$ cat config.mk
export PLATFORM = ihp-sg13g2
export DESIGN_NAME = game_flow_ctrl
export DESIGN_NICKNAME = d
export VERILOG_FILES = /design/src/rtl/game_pkg.sv /design/src/rtl/tick_prescaler.sv /design/src/rtl/game_flow_ctrl.sv
export SDC_FILE = /design/constraint.sdc
export NUM_CORES = 1
export LEC_CHECK = 0
export ABC_AREA = 1
export BUFFER_PORTS_ARGS = -buffer_cell sg13g2_buf_2
export CORE_MARGIN = 20
export CORE_UTILIZATION = 58
export DETAILED_ROUTE_END_ITERATION = 8
export HOLD_SLACK_MARGIN = 0.02
export PLACE_DENSITY_LB_ADDON = 0.15
export SYNTH_ARGS = -nofsm -noshare
export SYNTH_HDL_FRONTEND = slang
export SYNTH_SLANG_ARGS = --single-unit
$ cat constraint.sdc
create_clock -name clk -period 2.6 [get_ports clk]
set_clock_uncertainty 0.2 [all_clocks]
set_input_delay 0.13 -clock clk [delete_from_list [all_inputs] [get_ports clk]]
set_output_delay 0.13 -clock clk [all_outputs]
set_load 0.005 [all_outputs]
$ cat src/rtl/game_pkg.sv
// Shared game-flow state encoding, used by the flow controller,
// the game core and the display blocks.
package game_pkg;

    typedef enum logic [1:0] {
        ST_IDLE  = 2'b00,
        ST_RUN   = 2'b01,
        ST_PAUSE = 2'b10,
        ST_OVER  = 2'b11
    } game_state_e;

endpackage

$ cat src/rtl/tick_prescaler.sv
// Free-running modulo-DIV counter with a registered one-cycle strobe.
// Ports: clk, rst_n (async low), en (advance), clr (sync clear), strobe.
module tick_prescaler #(
    parameter int DIV = 4
) (
    input  logic clk,
    input  logic rst_n,
    input  logic en,
    input  logic clr,
    output logic strobe
);

    localparam int W = (DIV > 1) ? $clog2(DIV) : 1;
    localparam logic [W-1:0] LAST = W'(DIV - 1);

    logic [W-1:0] cnt;
    logic         wrap;

    assign wrap = (cnt == LAST);

    // A disabled cycle holds the count, so a count parked on LAST
    // fires its strobe on the first enabled cycle that follows.
    always_ff @(posedge clk or negedge rst_n) begin
        if (!rst_n) begin
            cnt    <= '0;
            strobe <= 1'b0;
        end else if (clr) begin
            cnt    <= '0;
            strobe <= 1'b0;
        end else begin
            strobe <= en && wrap;
            if (en) begin
                cnt <= wrap ? '0 : cnt + W'(1);
            end
        end
    end

endmodule

$ cat src/rtl/game_flow_ctrl.sv
// Game-flow FSM (IDLE/RUN/PAUSE/OVER): paced game_tick strobe and a
// saturating elapsed-seconds count. Ports: clk, rst_n, start_lvl, hit,
// state, game_tick, elapsed_sec, over_flag.
// Option: GAME_FLOW_HIT_LATCH_EN turns a hit during PAUSE into OVER on resume.
module game_flow_ctrl
    import game_pkg::*;
#(
    parameter int TICK_DIV      = 1_000_000,
    parameter int TICKS_PER_SEC = 50,
    parameter int MAX_SEC       = 999
) (
    input  logic       clk,
    input  logic       rst_n,
    input  logic       start_lvl,
    input  logic       hit,
    output logic [1:0] state,
    output logic       game_tick,
    output logic [9:0] elapsed_sec,
    output logic       over_flag
);

    generate
        if (MAX_SEC < 0 || MAX_SEC > 1023) begin : g_max_sec_chk
            $error("MAX_SEC must fit in 10 bits");
        end
    endgenerate

    localparam logic [9:0] SEC_LAST = 10'(MAX_SEC);

    game_state_e state_q, state_d;
    logic        lvl_q;
    logic        armed_q;
    logic        rise, fall;
    logic        pend;
    logic        clr_game, run_en, over_d;
    logic        over_q;
    logic        sec_stb;
    logic [9:0]  elapsed_q;

    // armed_q blocks a rise on the first cycle after reset, so a level
    // already high at release needs a fresh low-to-high transition.
    always_ff @(posedge clk or negedge rst_n) begin
        if (!rst_n) begin
            lvl_q   <= 1'b0;
            armed_q <= 1'b0;
        end else begin
            lvl_q   <= start_lvl;
            armed_q <= 1'b1;
        end
    end

    assign rise = armed_q & start_lvl & ~lvl_q;
    assign fall = ~start_lvl & lvl_q;

`ifdef GAME_FLOW_HIT_LATCH_EN
    logic pend_q;

    always_ff @(posedge clk or negedge rst_n) begin
        if (!rst_n) begin
            pend_q <= 1'b0;
        end else if (state_q != ST_PAUSE || state_d != ST_PAUSE) begin
            pend_q <= 1'b0;
        end else if (hit) begin
            pend_q <= 1'b1;
        end
    end

    assign pend = pend_q | hit;
`else
    assign pend = 1'b0;
`endif

    always_ff @(posedge clk or negedge rst_n) begin
        if (!rst_n) begin
            state_q <= ST_IDLE;
        end else begin
            state_q <= state_d;
        end
    end

    always_comb begin
        state_d = state_q;
        unique case (state_q)
            ST_IDLE: begin
                if (rise) state_d = ST_RUN;
            end
            ST_RUN: begin
                if (hit)       state_d = ST_OVER;
                else if (fall) state_d = ST_PAUSE;
            end
            ST_PAUSE: begin
                if (rise) state_d = pend ? ST_OVER : ST_RUN;
            end
            ST_OVER: begin
                if (rise) state_d = ST_RUN;
            end
            default: state_d = ST_IDLE;
        endcase
    end

    // Counters advance on cycles whose next state is RUN: leaving RUN
    // parks the prescaler, and re-entering lets a parked tick fire at once.
    always_comb begin
        run_en   = (state_d == ST_RUN);
        over_d   = (state_d == ST_OVER);
        clr_game = run_en &&
                   (state_q == ST_IDLE || state_q == ST_OVER);
    end

    always_ff @(posedge clk or negedge rst_n) begin
        if (!rst_n) begin
            over_q <= 1'b0;
        end else begin
            over_q <= over_d;
        end
    end

    tick_prescaler #(.DIV(TICK_DIV)) u_tick_pre (
        .clk    (clk),
        .rst_n  (rst_n),
        .en     (run_en),
        .clr    (clr_game),
        .strobe (game_tick)
    );

    tick_prescaler #(.DIV(TICKS_PER_SEC)) u_sec_pre (
        .clk    (clk),
        .rst_n  (rst_n),
        .en     (game_tick),
        .clr    (clr_game),
        .strobe (sec_stb)
    );

    always_ff @(posedge clk or negedge rst_n) begin
        if (!rst_n) begin
            elapsed_q <= '0;
        end else if (clr_game) begin
            elapsed_q <= '0;
        end else if (sec_stb && elapsed_q != SEC_LAST) begin
            elapsed_q <= elapsed_q + 10'd1;
        end
    end

    assign state       = state_q;
    assign elapsed_sec = elapsed_q;
    assign over_flag   = over_q;

endmodule

* Word level (Yosys, flattened, before mapping)
Cells that the tools add are included.
** Operators by class
- Equality and inequality tests :: 8
- $add $sub $neg :: 3
- Multiplexer cells :: 14
- Reductions and logical operators :: 10
- Bitwise logic cells :: 5
** Operators with widths (number)
- 20-bit 2-to-1 mux :: 3
- 20-bit by 1-bit adder with 20-bit output, second input constant :: 1
- 20-bit == test, second input constant :: 1
- 10-bit 2-to-1 mux :: 2
- 6-bit 2-to-1 mux :: 3
- 10-bit by 1-bit adder with 10-bit output, second input constant :: 1
- 10-bit != test, second input constant :: 1
- 6-bit by 1-bit adder with 6-bit output, second input constant :: 1
- 2-bit == test, second input constant :: 3
- 6-bit == test, second input constant :: 1
- 2-bit 2-to-1 mux :: 3
- 2-bit nonzero test :: 3
- 2-bit by 1-bit == test with 1-bit output, second input constant :: 2
- 1-bit logical AND :: 4
- 2-bit one-hot mux with 2 select lines :: 1
- 1-bit AND :: 3
- 3-bit OR reduction :: 1
- 2-bit zero test :: 1
- 1-bit 2-to-1 mux :: 2
- 1-bit NOT :: 2
- 1-bit logical OR :: 1
** Word-level totals
- Input port bits :: 4
- Bits in registers :: 43
- Output and inout port bits :: 14

* Logic depth before layout (Yosys ltp)
- Word-level depth :: 8
- Depth in mapped cells :: 13
- Depth with buffers taken out :: 13

* Cells and area by module
From an unflattened synthesis, not the netlist that was laid out.
** Unflattened totals
- Cells, all modules :: 277
- Area total of the unflattened synthesis :: 4038.8 µm²
** Modules (own cells, without submodules)
- tick_prescaler at u_tick_pre :: instances 1, area an instance 1954.0 µm², cells an instance 133
- game_flow_ctrl :: instances 1, area an instance 1375.3 µm², cells an instance 94
- tick_prescaler at u_sec_pre :: instances 1, area an instance 709.4 µm², cells an instance 50

* Least setup slack after synthesis
Ideal clock, no wire load.
- Path kind :: register to register
- From :: register u_tick_pre.cnt[1]
- To :: register u_tick_pre.cnt[17]
- Slack :: 879 ps
- Setup time :: 127 ps
- Arrival time :: 1394 ps
- Buffers on the path :: 0
- Clock period less this slack :: 1721 ps
- Stages on the path, launching flop included :: 11
- Cell sequence :: dfrbpq_1 > nand3_1 > nor3_2 > nand4_1 > nor3_2 > nand4_1 > nor3_2 > nand3_1 > nand2b_2 > nand2_1 > o21ai_1
** On the way
- Cells in the longest elaborated chain, start to end :: 4
- Elaborated cells between the ends (all ways) :: 5
- Those cells by class :: 1 x add/sub; 1 x eq/ne; 3 x mux
** RTL lines
- start: declaration :: RTL line tick_prescaler.sv:16 : logic [W-1:0] cnt;
- start signal: assignment :: RTL line tick_prescaler.sv:33 : cnt <= wrap ? '0 : cnt + W'(1);
- 20-bit by 1-bit adder with 20-bit output / 20-bit == test (equally long branches) :: RTL line tick_prescaler.sv:33, tick_prescaler.sv:19
- 20-bit 2-to-1 mux (*) :: RTL line tick_prescaler.sv:33
- 20-bit 2-to-1 mux (*) :: RTL line tick_prescaler.sv:32 : if (en) begin
- 20-bit 2-to-1 mux (*) :: RTL line tick_prescaler.sv:27 : end else if (clr) begin
Every way passes the cells marked *; elsewhere a longest branch is shown, timed or not. The select of a mux whose other input is x is not followed.
A chain may end at the register's enable or synchronous reset.

* Final worst setup path
Same ends and word-level chain as after synthesis.

==> flow_metrics.py <==
metrics = {
    "critical_path": {
        "path_max_fanout": 5,
        "worst-setup-path-type": "register to register",
        "r2r_slack_ns": 0.67,
        "ff2ff_path_depth": 10,
        "cp.arrival_ns": 1.82,
        "crit_slowest_cell": "nand4_1",
        "startpoint_type": "register",
        "critical_path.n_buffers_inverters": 0,
        "crit_cells": 10,
        "slowest_delay_ns": 0.24,
        "setup.worst_path.start": "u_tick_pre.cnt[1]$_DFFE_PN0P_",
        "worstReg2RegStart": "u_tick_pre.cnt[1]$_DFFE_PN0P_",
        "cp_common_cell": "nor3_2",
        "cp.required_ns": 2.50,
        "end_kind": "register",
        "crit_chain": "nand3_1 > nor3_2 > nand4_1 > nor3_2 > nand4_1 > nor3_2 > nand3_1 > nand2b_2 > nand2_1 > o21ai_1",
        "cp_top_family": "simple AND/OR/NAND/NOR gates",
        "reg2reg_to": "u_tick_pre.cnt[17]$_DFFE_PN0P_",
        "crit_end": "u_tick_pre.cnt[17]$_DFFE_PN0P_",
    },
    "logic_synthesis": {
        "ys_seq_area_frac": 0.5395,
        "ys_ff_latch": 43,
        "avgSynthCellArea_um2": 14.57,
        "syn-num-nets": 272,
        "yosysWarnings": 1,
        "yosys.cell_types.count": 22,
        "syn_area_um2": 3905,
        "synth_cells": 268,
    },
    "grt": {
        "grt_pass1_wl_um": 9460,
        "grt_max_degree": 9,
        "grt_pass1_vias": 1741,
        "grt_remaining_overflow": 0,
        "antenna_found_initial": 0,
        "grt_usage": 0.05772,
    },
    "sta": {
        "slew_headroom": 0.8928,
        "report.final.hold_viol_count": 0,
        "drv_slew": 0,
        "min_period_ns": 1.926,
        "fin_crit_sh": 0.7407,
        "tns_ns": 0,
        "finalSetupViolCount": 0,
        "clock.fmax_mhz": 519.3,
        "tightest_slew_ns": 0.2689,
        "drv_fanout": 0,
        "hold-worst-slack_ns": 0.08257,
        "rsz0062_at_grt": "false",
    },
    "routing": {
        "route.detailed.drc": 0,
        "drt_iter0_markers": 89,
        "via_per_inst": 5.618,
        "wl_per_cell_um": 17.93,
        "wl_um": 5540,
        "ant_nets": 0,
        "firstDrtPassIters": 4,
        "vias": 1736,
    },
    "placed_design": {
        "place_hpwl_um": 4363,
        "placedCellCount": 293,
        "io_buffers": 17,
        "place_congestion": 0.4823,
    },
    "die": {
        "initial_core_util": 0.6329,
        "dieArea_um2": 14900,
        "io_pins": 18,
        "core_area_um2": 6169,
        "num_rows": 20,
        "die_y_um": 122.1,
        "taps": 0,
        "fp.dieW_um": 122.1,
    },
    "layout": {
        "layout.area.seq_um2": 2107,
        "num-fill-cells": 309,
        "multiInputGateArea_um2": 1493,
        "antenna_cells": 0,
        "fin_nets": 310,
        "drive_gt1_frac": 0.1100,
        "syn_to_final_growth_pct": 10.32,
        "layout.cells.non_filler": 309,
    },
    "pwr": {
        "p_leak_uw": 0.1316,
        "p_per_area_nw_per_um2": 348.5,
        "ir_drop_mv": 5.335,
    },
    "clocking": {
        "cts_root_buf": "buf_4",
        "path_clk_slew_ns": 0.04,
        "clk_latency_ns": 0.23,
        "cts.sinks": 43,
        "ctsHtreeMaxLevel": 3,
        "cts_buffers": 9,
        "cts_setup_buffers": 0,
        "cts_tree": "built",
        "clk_path_buf_depth": 2,
    },
    "flow_run": {
        "cap_violations": 0,
    },
    "outcome": {
        "outcome": "completed",
    },
    "min_path": {
        "hp-class": "primary input to asynchronous set/reset pin",
    },
}
metal layers:
layer / up-vias / wire length, um / GRT usage
Metal3: 20 / 2633 / 0.09451
Metal1: 971 / - / -
Metal2: 745 / 2824 / 0.1418
Metal4: 0 / 81 / 0
Metal5: - / 0 / 0
cell type report:
cell class,instances,area share
tie cells,1,0.001685
repair buffers,29,0.06024
clock inverters,5,0.006318
clock buffers,9,0.03033
flip-flops and latches,43,0.4890
multi-input cells,170,0.3467
inverters,52,0.06571
sequential cells by signal, summed over array words and instances (netlist names):
signal and cells:
state 2, u_sec_pre.strobe 1, elapsed_sec 10, over_flag 1, u_sec_pre.cnt 6, lvl_q 1, u_tick_pre.cnt 20, u_tick_pre.strobe 1
armed_q 1
logic make-up (layout without fill, tap and decap cells):
group | after synthesis | in the layout | synth area share
flops | 43 | 43 | 0.5395
buf+inv | 54 | 95 | 0.07621
xor+xnor | 4 | 4 | 0.01487
other cells | 1 | 1 | 0.001859
compound gates | 31 | 31 | 0.07385
simple gates | 135 | 135 | 0.2937
synth_stat cells:
library cell	number	share of area
inv_1	52	0.072
nand2b_2	1	0.0037
and3_1	2	0.0065
nor2b_1	3	0.0070
dfrbpq_1	43	0.54
nand4_1	6	0.017
nor3_2	3	0.013
nand2_1	40	0.074
tiehi	1	0.0019
nor3_1	19	0.044
nand3_1	18	0.042
a21oi_1	10	0.023
and2_1	3	0.0070
nor4_1	2	0.0056
a22oi_1	4	0.011
buf_1	2	0.0037
nor2_1	34	0.063
nand2_2	1	0.0028
xnor2_1	3	0.011
o21ai_1	17	0.039
nor2_2	3	0.0084
xor2_1	1	0.0037
placed cells by master (no fill, tap or decap), drive strengths merged, types with 6 or more instances in the layout:
cell type  instances
dfrbpq            43
nand3             18
nand2             41
o21ai             17
nor2              37
inv               57
nand4              6
nor3              22
a21oi             10
buf               36
report_power, final:
part	switching, uW	internal, uW
combinational	171	74.2
clock	145	133
sequential	19.9	958
total	336	1160
how the worst min path moves through the flow:
stage               startpoint                      endpoint  slack (ns)  cells past startpoint
floorplan            start_lvl               lvl_q$_DFF_PN0_       -0.04                      0
global placement     start_lvl               lvl_q$_DFF_PN0_        0.04                      1
detailed placement   start_lvl               lvl_q$_DFF_PN0_        0.04                      1
CTS                      rst_n               lvl_q$_DFF_PN0_        0.08                      2
global route             rst_n  u_sec_pre.cnt[5]$_DFFE_PN0P_        0.08                      2
finish                   rst_n               lvl_q$_DFF_PN0_        0.08                      2
repair_timing:
item	in CTS	in global routing
gates resized for setup	0	0
hold endpoints to repair	3	0
hold buffers	2	0
endpoints found under the setup margin	0	0
through the flow:
stage	utilization	setup WS, ns	power, uW	area (um2)
floorplan	-	0.8790	1149	3905
finish	0.6982	0.6743	1501	4307
CTS	0.6982	0.6849	1514	4307
global placement	0.6674	0.7444	1231	4117
global route	0.6982	0.4772	1576	4307
detailed placement	0.6674	0.7072	1236	4117
(Power assumes the default switching activity.)
